`src/rtl/lif_cfg_pkg.sv`:
```
// Shared types and constants for the LIF neuron parameter loader:
// FSM states, payload byte map, committed-parameter bundle and reset values.
package lif_cfg_pkg;

  typedef enum logic [1:0] {
    IDLE   = 2'd0,
    RECV   = 2'd1,
    COMMIT = 2'd2
  } state_e;

  localparam int NUM_PAYLOAD = 5;

  localparam logic [2:0] IDX_WEIGHT = 3'd0;
  localparam logic [2:0] IDX_LEAK1  = 3'd1;
  localparam logic [2:0] IDX_LEAK2  = 3'd2;
  localparam logic [2:0] IDX_THRESH = 3'd3;
  localparam logic [2:0] IDX_CYCLES = 3'd4;
  localparam logic [2:0] IDX_CSUM   = 3'd5;

  typedef logic [NUM_PAYLOAD-1:0][7:0] payload_t;

  typedef struct packed {
    logic [2:0] weight_a;
    logic [7:0] leak_rate_1;
    logic [7:0] leak_rate_2;
    logic [7:0] threshold;
    logic [3:0] leak_cycles_1;
    logic [3:0] leak_cycles_2;
  } params_t;

  localparam params_t  PARAMS_RST  = '0;
  localparam payload_t PAYLOAD_RST = '0;

  // Maps the five shadow bytes onto the neuron's parameter fields.
  function automatic params_t decode_payload(input payload_t p);
    params_t r;
    r.weight_a      = p[IDX_WEIGHT][2:0];
    r.leak_rate_1   = p[IDX_LEAK1];
    r.leak_rate_2   = p[IDX_LEAK2];
    r.threshold     = p[IDX_THRESH];
    r.leak_cycles_1 = p[IDX_CYCLES][3:0];
    r.leak_cycles_2 = p[IDX_CYCLES][7:4];
    return r;
  endfunction

endpackage

```
`src/rtl/lif_cfg_timeout_timer.sv`:
```
// Saturating 8-bit idle counter; expire fires on the increment that
// makes the count reach LIMIT (LIMIT == 0 disables it).
module lif_cfg_timeout_timer #(
  parameter logic [7:0] LIMIT = 8'd255
) (
  input  logic clk,
  input  logic reset,
  input  logic clr,
  input  logic en,
  output logic expire
);

  logic [7:0] count_q, count_d;

  always_comb begin
    // NOTE: every combinational output gets a default first, so no path
    // through the block leaves it unassigned and infers a latch.
    count_d = count_q;
    if (clr) begin
      count_d = 8'd0;
    end else if (en && (count_q != 8'hFF)) begin
      count_d = count_q + 8'd1;
    end
  end

  assign expire = en && !clr && (LIMIT != 8'd0) && (count_q == (LIMIT - 8'd1));

  // NOTE: state registers use non-blocking assignments so every flop
  // samples pre-edge values regardless of block evaluation order.
  always_ff @(posedge clk or posedge reset) begin
    if (reset) begin
      count_q <= 8'd0;
    end else begin
      count_q <= count_d;
    end
  end

endmodule

```
`src/rtl/lif_param_loader.sv`:
```
// Receives a framed 5-byte parameter packet plus XOR checksum and commits it
// atomically to the neuron; failed or aborted loads leave outputs untouched.
module lif_param_loader
  import lif_cfg_pkg::*;
#(
  parameter logic [7:0] TIMEOUT_CYCLES = 8'd255
) (
  input  logic       clk,
  input  logic       reset,
  input  logic       load_start,
  input  logic       byte_valid,
  input  logic [7:0] data_in,
  output logic [2:0] weight_a,
  output logic [7:0] leak_rate_1,
  output logic [7:0] leak_rate_2,
  output logic [7:0] threshold,
  output logic [3:0] leak_cycles_1,
  output logic [3:0] leak_cycles_2,
  output logic       params_ready,
  output logic       params_updated,
  output logic       load_busy,
  output logic       load_error
);

  state_e   state_q,   state_d;
  logic [2:0] idx_q,   idx_d;
  logic [7:0] csum_q,  csum_d;
  payload_t shadow_q,  shadow_d;
  params_t  params_q,  params_d;
  logic     ready_q,   ready_d;
  logic     updated_q, updated_d;
  logic     error_q,   error_d;
  logic     tmr_clr,   tmr_en, tmr_expire;

  lif_cfg_timeout_timer #(
    .LIMIT (TIMEOUT_CYCLES)
  ) u_timer (
    .clk    (clk),
    .reset  (reset),
    .clr    (tmr_clr),
    .en     (tmr_en),
    .expire (tmr_expire)
  );

  always_comb begin
    state_d   = state_q;
    idx_d     = idx_q;
    csum_d    = csum_q;
    shadow_d  = shadow_q;
    params_d  = params_q;
    ready_d   = ready_q;
    updated_d = 1'b0;
    error_d   = error_q;
    tmr_clr   = 1'b0;
    tmr_en    = 1'b0;

    unique case (state_q)
      IDLE: begin
        if (load_start) begin
          state_d = RECV;
          idx_d   = 3'd0;
          csum_d  = 8'd0;
          tmr_clr = 1'b1;
          error_d = 1'b0;
        end
      end

      RECV: begin
        // A restart outranks a byte arriving in the same cycle.
        if (load_start) begin
          idx_d   = 3'd0;
          csum_d  = 8'd0;
          tmr_clr = 1'b1;
          error_d = 1'b0;
        end else if (byte_valid) begin
          tmr_clr = 1'b1;
          if (idx_q != IDX_CSUM) begin
            shadow_d[idx_q] = data_in;
            csum_d          = csum_q ^ data_in;
            idx_d           = idx_q + 3'd1;
          end else if ((data_in == csum_q) && (shadow_q[IDX_THRESH] != 8'd0)) begin
            state_d = COMMIT;
          end else begin
            state_d = IDLE;
            error_d = 1'b1;
          end
        end else begin
          tmr_en = 1'b1;
          if (tmr_expire) begin
            state_d = IDLE;
            error_d = 1'b1;
          end
        end
      end

      COMMIT: begin
        params_d  = decode_payload(shadow_q);
        ready_d   = 1'b1;
        updated_d = 1'b1;
        state_d   = IDLE;
      end

      default: state_d = IDLE;
    endcase
  end

  always_ff @(posedge clk or posedge reset) begin
    if (reset) begin
      state_q   <= IDLE;
      idx_q     <= 3'd0;
      csum_q    <= 8'd0;
      // NOTE: the shadow bank is small and must read as zero after reset,
      // so it is reset like any other register rather than left as RAM.
      shadow_q  <= PAYLOAD_RST;
      params_q  <= PARAMS_RST;
      ready_q   <= 1'b0;
      updated_q <= 1'b0;
      error_q   <= 1'b0;
    end else begin
      state_q   <= state_d;
      idx_q     <= idx_d;
      csum_q    <= csum_d;
      shadow_q  <= shadow_d;
      params_q  <= params_d;
      ready_q   <= ready_d;
      updated_q <= updated_d;
      error_q   <= error_d;
    end
  end

  assign weight_a       = params_q.weight_a;
  assign leak_rate_1    = params_q.leak_rate_1;
  assign leak_rate_2    = params_q.leak_rate_2;
  assign threshold      = params_q.threshold;
  assign leak_cycles_1  = params_q.leak_cycles_1;
  assign leak_cycles_2  = params_q.leak_cycles_2;
  assign params_ready   = ready_q;
  assign params_updated = updated_q;
  assign load_busy      = (state_q != IDLE);
  assign load_error     = error_q;

endmodule

```
`config.mk`:
```
export PLATFORM = asap7
export DESIGN_NAME = lif_param_loader
export DESIGN_NICKNAME = d
export VERILOG_FILES = /design/src/rtl/lif_cfg_pkg.sv /design/src/rtl/lif_cfg_timeout_timer.sv /design/src/rtl/lif_param_loader.sv
export SDC_FILE = /design/constraint.sdc
export NUM_CORES = 1
export LEC_CHECK = 0
export CAP_MARGIN = 40
export CORE_MARGIN = 1
export CORE_UTILIZATION = 45
export CORNER = BC
export DETAILED_ROUTE_END_ITERATION = 16
export DONT_BUFFER_PORTS = 1
export HOLD_SLACK_MARGIN = 12.0
export PLACE_DENSITY = 0.69
export SLEW_MARGIN = 30
export SYNTH_ARGS = -nofsm -noshare
export SYNTH_HDL_FRONTEND = slang
export SYNTH_HIERARCHICAL = 1
export SYNTH_MINIMUM_KEEP_SIZE = 0
export SYNTH_SLANG_ARGS = --single-unit
```
`constraint.sdc`:
```
# times in ps, capacitances in fF
create_clock -name clk -period 570 [get_ports clk]
set_input_delay 114 -clock clk [delete_from_list [all_inputs] [get_ports clk]]
set_output_delay 114 -clock clk [all_outputs]
set_load 1 [all_outputs]
```
======== Yosys cells after proc, flatten, opt, wreduce, memory -nomap -nowiden ========
Cells that the tools add are included.
storage, ports and cells
  register bits after elaboration ......... 99
  input bits .............................. 12
  output and inout port bits .............. 39
  word-level logic and storage cells ...... 91
operators by class
  add/subtract/negate cells ............... 2
  $lt $le $gt $ge ......................... 2
  equal/unequal tests ..................... 15
  multiplexer cells ....................... 37
  bitwise operators ....................... 2
  reductions and logical operators ........ 15
operators with widths
  operator             number
  $mux 8               7
  $bwmux 40            1
  $demux 8 s3          1
  $pmux 8 s2           1
  $ne 3x3->1 const B   5
  $mux 1               13
  $mux 2               6
  $mux 3               4
  $ne 4x4->1 const B   3
  $reduce_and 4->1     3
  $add 8x1->8 const B  1
  $eq 8x8->1           1
  $eq 8x8->1 const B   1
  $ne 8x8->1 const B   1
  $reduce_bool 8->1    1
  $xor 8x8->8          1
  $pmux 3 s2           1
  $reduce_bool 2->1    3
  $logic_and 1x1->1    5
  $reduce_and 5->1     1
  $lt 3x4->1 const B   1
  $ne 2x2->1 const B   2
  $pmux 1 s2           2
  $pmux 2 s2           1
  7 further kinds      7

======== Logic depth before layout (Yosys ltp) ========
Gate-level depths: netlist of the first run.
  depth after elaboration ................. 10
  depth in mapped cells ................... 9

======== Hierarchy ========
The synthesis of the first run kept the hierarchy.
by module, submodules not included
  module                 times used  cells each  area each (sq um)  seq. area each (sq um)
  lif_param_loader       1           395         62.096             32.601
  lif_cfg_timeout_timer  1           44          6.226              3.033

======== Worst setup path after synthesis of the first run ========
No wires, ideal clock.
  path type ............................... input -> register
  start point ............................. input port byte_valid
  end point ............................... register state_q[0]
  data arrival time ....................... 272.8 ps
  setup slack ............................. 292.0 ps
  stages .................................. 8
  cell sequence ........................... BUFx3 > AO21x1 > AND2x2 > INVx1 > AND5x1 > NAND2x1 > OA211x2 > OA21x2
between the ends
  longest elaborated chain between the ends .. 8
  elaborated cells between the ends (all ways) .. 15
ends and longest elaborated chain
  what                               line                         source
  start: declaration                 lif_param_loader.sv:11       input logic byte_valid,
  $mux 1                             lif_param_loader.sv:75       end else if (byte_valid) begin
  $mux 1                             lif_param_loader.sv:70       if (load_start) begin
  $pmux 1 s2                         lif_param_loader.sv:57       unique case (state_q)
  named net tmr_clr                  lif_param_loader.sv:33       logic tmr_clr, tmr_en, tmr_expire;
  $logic_not 1->1                    lif_cfg_timeout_timer.sv:26  assign expire = en && !clr && (LIMIT != 8'd0) && (count_q == (LIMIT - 8'd1));
  $logic_and 1x1->1 (2 in a row)     lif_cfg_timeout_timer.sv:26
  named net tmr_expire               lif_param_loader.sv:33
  $ne 3x3->1 (no source line)        --
  $reduce_and 4->1 (no source line)  --
  end signal: assignment             lif_param_loader.sv:120      state_q <= state_d;
  end: declaration                   lif_param_loader.sv:25       state_e state_q, state_d;
The timed path passes the listed nets, and every way through them passes these cells. The select of a mux whose other input is x is not followed.
A chain may end at the register's enable or synchronous reset.

======== Final worst setup path of the first run ========
  start point ............................. register state_q[1]
  end point ............................... output port load_busy
between the ends
  longest elaborated chain between the ends .. 1
ends and longest elaborated chain
  what               line                     source
  $reduce_bool 2->1  lif_param_loader.sv:139  assign load_busy = (state_q != IDLE);
  end: declaration   lif_param_loader.sv:21   output logic load_busy,
No other way between the ends.

==> results of run 1 <==
==> stage by stage <==
step / area (µm²) / utilization [%] / setup WS (ps) / hold slack (ps)
2_1_floorplan: 72.3 / - / 292 / 37.9
3_3_place_gp: 72.7 / 48.8 / 297 / 39.5
3_5_place_dp: 73.2 / 49.2 / 299 / 40.4
4_1_cts: 75.0 / 50.3 / 305 / 40.5
5_1_grt: 75.0 / 50.3 / 299 / 40.8
6_report: 75.0 / 50.3 / 306 / 39.9
==> cell families after synthesis <==
kind of cell | after synthesis | synth area share, %
buf+inv | 92 | 8.00
compound gates | 112 | 20.3
xor+xnor | 8 | 1.88
simple gates | 131 | 17.5
flops | 94 | 52.2
other cells | 2 | 0.128
==> final timing paths <==
path	from	cells after the start	to
setup reg to reg	state_q[0]	8	state_q[0]
max in group asynchronous	reset	2	threshold[3]
hold / removal	u_timer/count_q[4]	1	u_timer/count_q[4]
min in group asynchronous	reset	1	u_timer/count_q[2]
hold reg to reg	u_timer/count_q[4]	1	u_timer/count_q[4]
setup / recovery	state_q[1]	1	load_busy
==> placed cells by master, fill, tap and decap left out, drive strengths merged <==
| cell type | netlist | layout |
|---|---|---|
| OA31 | 8 | 8 |
| AND2 | 8 | 8 |
| AOI21 | 16 | 16 |
| AND3 | 30 | 30 |
| OR2 | 2 | 2 |
| AND4 | 6 | 6 |
| AO221 | 1 | 1 |
| AO31 | 8 | 8 |
| OA21 | 59 | 59 |
| OA22 | 1 | 1 |
| OA211 | 3 | 3 |
| OR3 | 11 | 11 |
| INV | 70 | 74 |
| TIEHI | 2 | 94 |
| OR4 | 6 | 6 |
| BUF | 22 | 15 |
| XOR2 | 8 | 8 |
| AND5 | 3 | 3 |
| NAND2 | 61 | 61 |
| NOR2 | 4 | 4 |
| AO21 | 8 | 8 |
| OAI21 | 7 | 7 |
| DFFASRHQN | 94 | 94 |
| AOI221 | 1 | 1 |
==> layer usage <==
metal | up-vias | wire length [µm]
M4 | 59 | 100
M1 | 1510 | -
M3 | 202 | 577
M5 | 0 | 51
M6 | 0 | 0
M2 | 2286 | 444
M7 | - | 0
==> worst reg2reg max path, stage delays in order (launching register included) <==
cell                     delay (ps)
DFFASRHQNx1_ASAP7_75t_R          64
INVx1_ASAP7_75t_R                27
AO21x1_ASAP7_75t_R               23
AND2x2_ASAP7_75t_R               19
INVx1_ASAP7_75t_R                21
AND5x1_ASAP7_75t_R               38
NAND2x1_ASAP7_75t_R              12
OA211x2_ASAP7_75t_R              28
OA21x2_ASAP7_75t_R               18
==> final cells by class <==
cell class              count  area [µm²]  area share, %
flip-flops and latches     94        35.6           47.5
multi-input cells         251        27.1           36.2
tie cells                  94        4.11           5.48
inverters                  70        3.08           4.10
well taps                  90        2.62           3.50
clock buffers              12        1.40           1.87
repair buffers              3       0.671          0.894
clock inverters             4       0.335          0.447
==> power by group <==
part | leakage [nW] | switching [W] | internal [W]
Clock | 1.35 | 0.0000835 | 0.0000640
Sequential | 10.4 | 0.0000465 | 0.000250
Combinational | 23.8 | 0.0000553 | 0.0000817
Total | 35.6 | 0.000185 | 0.000396
==> state kept, by name, indices dropped and copies added (netlist names), 2 cells and up <==
name and count:
u_timer/count_q 8, weight_a 3, leak_rate_2 8, csum_q 8, idx_q 3, leak_rate_1 8
threshold 8, leak_cycles_1 4, shadow_q 35, leak_cycles_2 4, state_q 2
==> reports/summary.txt, run 1 <==
Crit path required time: 456 ps
Setup repair after global routing missed its margin: false
Final count of hold timing violations: 0
Startpoint type of the worst setup path: register
Clock sinks: 94
Number of hold buffers added after cts: 0
Global routing M4 resource utilization: 2.26%
Overall power of the completed layout: 0.000581 W
Total track usage: 7.15%
Number of port buffers: 0
Die ar.: 205 µm²
Flop2flop setup slack: 319 ps
First-pass detailed-route iteration total: 3
Layer with the highest usage: M2
Cell type group with the largest total delay on the critical path: flip-flops
Post-detail-place hpwl: 865 µm
CTS H-tree lvls: 3
Horizontal die dimension: 14.3 µm
Reported max-cap violation count: 0
Async set-reset flop share out of synthesis: 100%
PD cells: 7750 nW/µm²
Hold WC Path Type: reg -> reg
Via count of the first global-routing pass: 3713
GR Util M2: 15.8%
Slew margin rel.: 45.9%
Count of fill cells added during filler insertion: 744
Largest net degree at the start of global routing: 52
Slowest stage cell on the critical path: DFFASRHQNx1_ASAP7_75t_R
Clock tree skew after final layout: 3.08 ps
Effective utilization at floorplan: 45.9%
P_leak: 35.6 nW
List of most frequent post-synthesis cells: DFFASRHQNx1_ASAP7_75t_R, INVx1_ASAP7_75t_R, NAND2x1_ASAP7_75t_R, OA21x2_ASAP7_75t_R, AND3x1_ASAP7_75t_R
Clock tree root driver cell: BUFx4_ASAP7_75t_R
Outcome: finished clean
Number of nets in the layout: 535
Buf+Inv Stages, Crit Path: 0
Final setup violation count: 0
Biggest area consumer among synthesized cells: DFFASRHQNx1_ASAP7_75t_R
M3 routing resource usage after global routing: 14.0%
Routed wirelength normalized by instance count: 1.90 µm
CP Class: reg -> out
Core ar.: 149 µm²
Measured slew at the worst slew-check pin: 173 ps
Total instance count after detailed placement: 602
Number of top-level pins: 51
Die span in y: 14.3 µm
Largest voltage drop on the vdd net: 2.23 mV
Area Overhead vs Synth: 9.75%
Sequential share of the synthesized area: 52.2%
Post-cts repair resize count: 0
Total standard cell area after synthesis: 68.3 µm²
Routed via count: 4057
Top-count cell post-synth: DFFASRHQNx1_ASAP7_75t_R
Share of Yosys cell area claimed by the top area cell type: 52.2%
Synth Area per Inst: 0.156 µm²
Critical path arrival: 150 ps
GR Overflow Total: 0
Last weighted congestion value of the routability-driven placer: 0.544
Cells along the critical path: NAND2x1
Final TNS setup: 0 ps
Yosys warning count: 33
Count of different cell masters after synthesis: 33
Via count normalized by instance count: 6.56
Total Wirelength: 1.17 mm
Leading post-synthesis cells by cell area: DFFASRHQNx1_ASAP7_75t_R, OA21x2_ASAP7_75t_R, NAND2x1_ASAP7_75t_R
Flops & latches, synth: 94
Largest fanout on the critical path: 15
Part of the cycle the worst path needs: 46.3%
Post-CTS Setup Repair Bufs: 0
DRC viols: 0
Latest clock arrival within the worst-skew pair: 49 ps
Inserted Clock Buffers: 9
Clock period minus final worst setup slack: 264 ps
Kind of end point of the critical path: output port
Final count of pins violating max slew: 0
Maximum buffer depth of the clock tree: 2
Standard-cell row count: 45
Post-synth top flop: DFFASRHQNx1_ASAP7_75t_R
Share of cells above drive strength 1: 23.1%
Wire length of the first global-routing pass: 1.88 mm
Achievable clock frequency: 3790 MHz
Clock tree from TritonCTS: built
Ant. Diodes: 0
Stage delay of the slowest cell on the critical path: 75 ps
Drt first-iter violations: 99
Reg clk slew, reported paths: 20 ps
Post-route non-filler standard cell count: 618
Count of mapped cells out of synthesis: 439
Final antenna-violating net count: 0
Note: power is estimated with default switching activity, not from simulation.
==> run 2, diff against run 1 <==
--- a/config.mk
+++ b/config.mk
@@ -12,7 +12,7 @@
 export DETAILED_ROUTE_END_ITERATION = 16
 export DONT_BUFFER_PORTS = 1
 export HOLD_SLACK_MARGIN = 12.0
-export PLACE_DENSITY = 0.69
+export PLACE_DENSITY = 0.71
 export SLEW_MARGIN = 30
 export SYNTH_ARGS = -nofsm -noshare
 export SYNTH_HDL_FRONTEND = slang
==> constraint.sdc (replaced) <==
# times in ps, capacitances in fF
create_clock -name clk -period 230 [get_ports clk]
set_input_delay 46 -clock clk [delete_from_list [all_inputs] [get_ports clk]]
set_output_delay 46 -clock clk [all_outputs]
set_load 1 [all_outputs]
==> run 2 against run 1 <==
Effect of this change:
- sequential share of layout area fell by 1.4 points
- die area did not move
- first-iteration DRC count grew 1.0%
- routed wire length rose by 6.2%
- final area up 3.0%
- combinational power increased to 2.6 times the previous value
- largest power group unchanged
==> reports/summary.txt, run 2 (synthesis results as in run 1) <==
Flop2flop setup slack: 19 ps
GR Overflow Total: 0
Outcome: finished clean
Number of nets in the layout: 566
Slew margin rel.: 72.6%
Clock tree root driver cell: BUFx4_ASAP7_75t_R
Net Sw Power: 0.000471 W
Final antenna-violating net count: 0
Kind of end point of the critical path: register
Drt first-iter violations: 100
Reported max-cap violation count: 0
Number of port buffers: 0
Final count of hold timing violations: 0
Horizontal die dimension: 14.3 µm
Cells along the critical path: INVx1 -> AO21x1 -> AND2x2 -> INVx1 -> AND5x1 -> NAND2x1 -> OA211x2 -> OA21x2
Portion of total power attributed to sequential cells: 50.6%
Latest clock arrival within the worst-skew pair: 49 ps
DRC viols: 0
Relative contribution of the clock network to total power: 24.4%
Worst hold path depth: 3
Largest net degree at the start of global routing: 38
CTS H-tree lvls: 3
Achievable clock frequency: 4730 MHz
Clock period minus final worst setup slack: 211 ps
Startpoint type of the worst setup path: register
Final setup violation count: 0
Area Overhead vs Synth: 13.0%
Clock tree from TritonCTS: built
Routed via count: 4268
Endpoint of the worst register-to-register path: state_q[0]
Hold WC Path Type: in -> reg
Post-CTS Setup Repair Bufs: 0
Die span in y: 14.3 µm
Routed wirelength normalized by instance count: 1.92 µm
Largest fanout on the critical path: 5
Ant. Diodes: 0
Post-cts repair resize count: 0
Die ar.: 205 µm²
Cell Area, Placed: 74.4 µm²
Number of top-level pins: 51
Worst hold path endpoint: state_q[1]
Largest voltage drop on the vdd net: 5.26 mV
Measured slew at the worst slew-check pin: 87.7 ps
Standard-cell row count: 45
Inserted Clock Buffers: 9
Combinational Power Share: 25.0%
First-pass detailed-route iteration total: 3
Worst flop-to-flop path startpoint: state_q[0]
CP Class: reg -> reg
Clock tree skew after final layout: 3.40 ps
Via count normalized by instance count: 6.58
Total Wirelength: 1.25 mm
Most used cells in the layout excluding fill and tap cells: DFFASRHQNx1_ASAP7_75t_R, TIEHIx1_ASAP7_75t_R, INVx1_ASAP7_75t_R
Cell occurring most often along the worst timing path: INVx1_ASAP7_75t_R
Last weighted congestion value of the routability-driven placer: 0.575
PD cells: 18700 nW/µm²
Max reg flops: 35
Maximum buffer depth of the clock tree: 2
Core ar.: 149 µm²
Final count of pins violating max slew: 0
Wire length of the first global-routing pass: 2.03 mm
Hold_ws: 14.6 ps
Via count of the first global-routing pass: 3996
Overall power of the completed layout: 0.00144 W
Crit path required time: 278 ps
Post-detail-place hpwl: 897 µm
Share of cells above drive strength 1: 27.4%
Final TNS setup: 0 ps
Critical path arrival: 259 ps
Worst-case reg-to-reg path depth: 8
Effective utilization at floorplan: 45.9%
Total track usage: 7.75%
Part of the cycle the worst path needs: 91.8%
Stage delay of the slowest cell on the critical path: 59 ps
Worst Hold Launch: byte_valid
Fraction of power spent switching nets: 32.7%
Biggest register: shadow_q
Int Pwr: 0.000972 W
P_leak: 37.7 nW
Clock sinks: 94
Reg clk slew, reported paths: 21 ps
Number of hold buffers added after cts: 14
Finished layout cell area: 77.2 µm²
Setup repair after global routing missed its margin: false
Slowest stage cell on the critical path: DFFASRHQNx1_ASAP7_75t_R
run 2: per-layer routing:
| layer | vias up | global-route usage [%] | routed length [µm] |
|---|---|---|---|
| M6 | 0 | 0 | 0 |
| M7 | - | 0 | 0 |
| M1 | 1572 | - | - |
| M3 | 205 | 16.3 | 648 |
| M5 | 0 | 2.75 | 45 |
| M4 | 44 | 2.10 | 95 |
| M2 | 2447 | 16.5 | 457 |
run 2: critical path, delay by kind of cell, from the launching register on:
kind	cells	cell delay, ps
AO/OA/AOI/OAI	3	63
buffers and inverters	2	23
flip-flops	1	59
AND/OR/NAND/NOR	3	64
run 2: layout make-up:
| cell class | instances | area [µm²] |
|---|---|---|
| Inverter | 70 | 3.08 |
| Sequential cell | 94 | 35.6 |
| Clock inverter | 5 | 0.394 |
| Timing Repair Buffer | 34 | 3.03 |
| Tie cell | 94 | 4.11 |
| Tap cell | 90 | 2.62 |
| Clock buffer | 11 | 1.22 |
| Fill cell | 751 | 71.7 |
| Multi-Input combinational cell | 251 | 27.1 |
run 2: worst max path at each step:
stage,from,end,cells past startpoint
after floorplan,state_q[0],state_q[0],9
after global placement,state_q[0],state_q[0],8
after detailed placement,state_q[0],state_q[0],8
after CTS,state_q[0],state_q[0],8
after global routing,state_q[0],state_q[0],8
final,state_q[0],state_q[0],8
run 2: stage by stage:
stage / util, % / instances / setup WS [ps]
after floorplan: - / 531 / 10.9
after global placement: 50.0 / 617 / 23.9
after CTS: 51.8 / 647 / 19.3
after global routing: 51.9 / 649 / 13.2
after detailed placement: 50.0 / 617 / 20.6
final: 51.9 / 649 / 18.8
run 2: power by group through the flow:
| stage | Combinational [W] | Sequential [W] | Clock, W |
|---|---|---|---|
| floorplan | 0.000325 | 0.000736 | 0 |
| global placement | 0.000341 | 0.000743 | 0 |
| detailed placement | 0.000347 | 0.000744 | 0 |
| CTS | 0.000358 | 0.000731 | 0.000357 |
| global route | 0.000376 | 0.000738 | 0.000377 |
| finish | 0.000360 | 0.000731 | 0.000352 |
==> run 3, diff against run 2 <==
--- a/config.mk
+++ b/config.mk
@@ -7,12 +7,12 @@
 export LEC_CHECK = 0
 export CAP_MARGIN = 40
 export CORE_MARGIN = 1
-export CORE_UTILIZATION = 45
+export CORE_UTILIZATION = 57
 export CORNER = BC
 export DETAILED_ROUTE_END_ITERATION = 16
 export DONT_BUFFER_PORTS = 1
 export HOLD_SLACK_MARGIN = 12.0
-export PLACE_DENSITY = 0.71
+export PLACE_DENSITY = 0.85
 export SLEW_MARGIN = 30
 export SYNTH_ARGS = -nofsm -noshare
 export SYNTH_HDL_FRONTEND = slang
==> run 3 against run 2 <==
Effect of this change:
- routed wire length shrank 3.8%
- final cell count decreased by 2.5%
- global-route usage is 1.3 points higher
- register-to-register slack about the same
- largest power group unchanged
- critical endpoint is now leak_rate_2[4]
- clock power is 3% higher
- setup slack worse by 0.89 ps
- clock skew up 0.41 ps
- critical path depth down 3
- via count fell by 0.21%
- non-clock buffer count is 6 lower
- sequential cell count unchanged
==> reports/summary.txt, run 3 (synthesis results as in run 1) <==
Clock tree skew after final layout: 3.81 ps
Share of cells above drive strength 1: 26.6%
Measured slew at the worst slew-check pin: 92.5 ps
DRC viols: 0
Cell type group with the largest total delay on the critical path: flip-flops
Clock tree from TritonCTS: built
Number of nets in the layout: 560
Largest net degree at the start of global routing: 40
Clock tree root driver cell: BUFx4_ASAP7_75t_R
Inserted Clock Buffers: 9
Ant. Diodes: 0
Final count of pins violating max slew: 0
Pre-CTS worst setup slack: 24.0 ps
Setup ws final: 17.9 ps
Crit path required time: 266 ps
Largest fanout on the critical path: 30
Last weighted congestion value of the routability-driven placer: 0.557
Latest clock arrival within the worst-skew pair: 49 ps
Part of the cycle the worst path needs: 92.2%
Post-detail-place hpwl: 851 µm
Core ar.: 118 µm²
Biggest register: shadow_q
Total track usage: 9.09%
Buf+Inv Stages, Crit Path: 2
GR Overflow Total: 0
Slowest stage cell on the critical path: DFFASRHQNx1_ASAP7_75t_R
Largest voltage drop on the vdd net: 8.86 mV
Startpoint type of the worst setup path: register
Routed wirelength normalized by instance count: 1.89 µm
PD cells: 19000 nW/µm²
Horizontal die dimension: 12.9 µm
Outcome: finished clean
Via count normalized by instance count: 6.73
Die ar.: 168 µm²
Drt first-iter violations: 120
Standard-cell row count: 40
Setup repair after global routing missed its margin: false
Hold_ws: 14.7 ps
CP Class: reg -> reg
Overall power of the completed layout: 0.00145 W
Cells along the critical path: INVx1 -> AND2x2 -> BUFx3 -> NAND2x1 -> OA21x2
Number of port buffers: 0
Routed via count: 4259
Final setup violation count: 0
Max reg flops: 35
Stage delay of the slowest cell on the critical path: 69 ps
Maximum buffer depth of the clock tree: 2
Effective utilization at floorplan: 58.0%
Slew margin rel.: 71.1%
Final TNS setup: 0 ps
Number of top-level pins: 51
Via count of the first global-routing pass: 3886
Wire length of the first global-routing pass: 1.94 mm
Final antenna-violating net count: 0
Hold WC Path Type: in -> reg
P_leak: 36.9 nW
First-pass detailed-route iteration total: 4
Total Wirelength: 1.20 mm
Die span in y: 12.9 µm
Kind of end point of the critical path: register
Final count of hold timing violations: 0
Clock sinks: 94
Reg clk slew, reported paths: 22 ps
CTS H-tree lvls: 3
Clock period minus final worst setup slack: 212 ps
Critical path arrival: 248 ps
Area Overhead vs Synth: 12.0%
Achievable clock frequency: 4710 MHz
Most used cells in the layout excluding fill and tap cells: DFFASRHQNx1_ASAP7_75t_R, TIEHIx1_ASAP7_75t_R, INVx1_ASAP7_75t_R
Reported max-cap violation count: 0
-- run 3: cell count changes in the layout (fill, tap and decap cells not counted), sizes merged --
cell     previous run  this run
BUF                45        38
CKINVDC             0         1
-- run 3: final timing paths --
kind                               startpoint            endpoint  slack [ps]  depth (start not counted)
max                                state_q[1]      leak_rate_2[4]          18                          5
min                                data_in[5]        shadow_q[37]          15                          2
max reg2reg                        state_q[1]      leak_rate_2[4]          18                          5
min reg2reg                u_timer/count_q[4]  u_timer/count_q[4]          40                          1
max in group asynchronous               reset      leak_rate_2[5]         135                          4
min in group asynchronous               reset  u_timer/count_q[7]          22                          4
-- run 3: worst register-to-register path, delay by kind of cell (launching register included) --
family                 cells  stage delay [ps]
AO/OA/AOI/OAI              1               18
AND/OR/NAND/NOR            2               53
buffers and inverters      2               59
flip-flops                 1               69
-- run 3: what timing repair did --
| item | 4_1_cts | 5_1_grt |
|---|---|---|
| endpoints found under the setup margin | 0 | 0 |
| gates resized for setup | 0 | 0 |
| endpoints found under the hold margin | 65 | 1 |
| hold buffers | 14 | 1 |
| setup buffers | 0 | 0 |
-- run 3: cell type report --
| class | count | area, µm² |
|---|---|---|
| Clock buffer | 10 | 1.15 |
| Timing Repair Buffer | 28 | 2.35 |
| Tie cell | 94 | 4.11 |
| Tap cell | 80 | 2.33 |
| Inverter | 70 | 3.08 |
| Sequential cell | 94 | 35.6 |
| Multi-Input combinational cell | 251 | 27.1 |
| Clock inverter | 6 | 0.729 |
| Fill cell | 570 | 41.3 |
-- run 3: power by group --
group          total, W  leakage [nW]  switching (W)  internal (W)
Sequential     0.000732          10.4       0.000113      0.000619
Clock          0.000363          1.30       0.000223      0.000141
Combinational  0.000357          25.2       0.000147      0.000210
-- run 3: per-stage QoR --
stage / std cells / instance area, µm² / util (%)
3_5_place_dp: 602 / 73.5 / 62.4
5_1_grt: 633 / 76.5 / 65.0
3_3_place_gp: 602 / 73.5 / 62.4
6_report: 633 / 76.5 / 65.0
4_1_cts: 632 / 76.4 / 64.9
2_1_floorplan: 531 / 72.3 / -
-- run 3: layer usage --
metal,vias up,track usage (%),routed length [µm]
M7,-,0,0
M6,0,0,0
M5,0,3.78,59
M4,63,2.15,109
M3,261,19.0,633
M2,2375,19.8,396
M1,1560,-,-
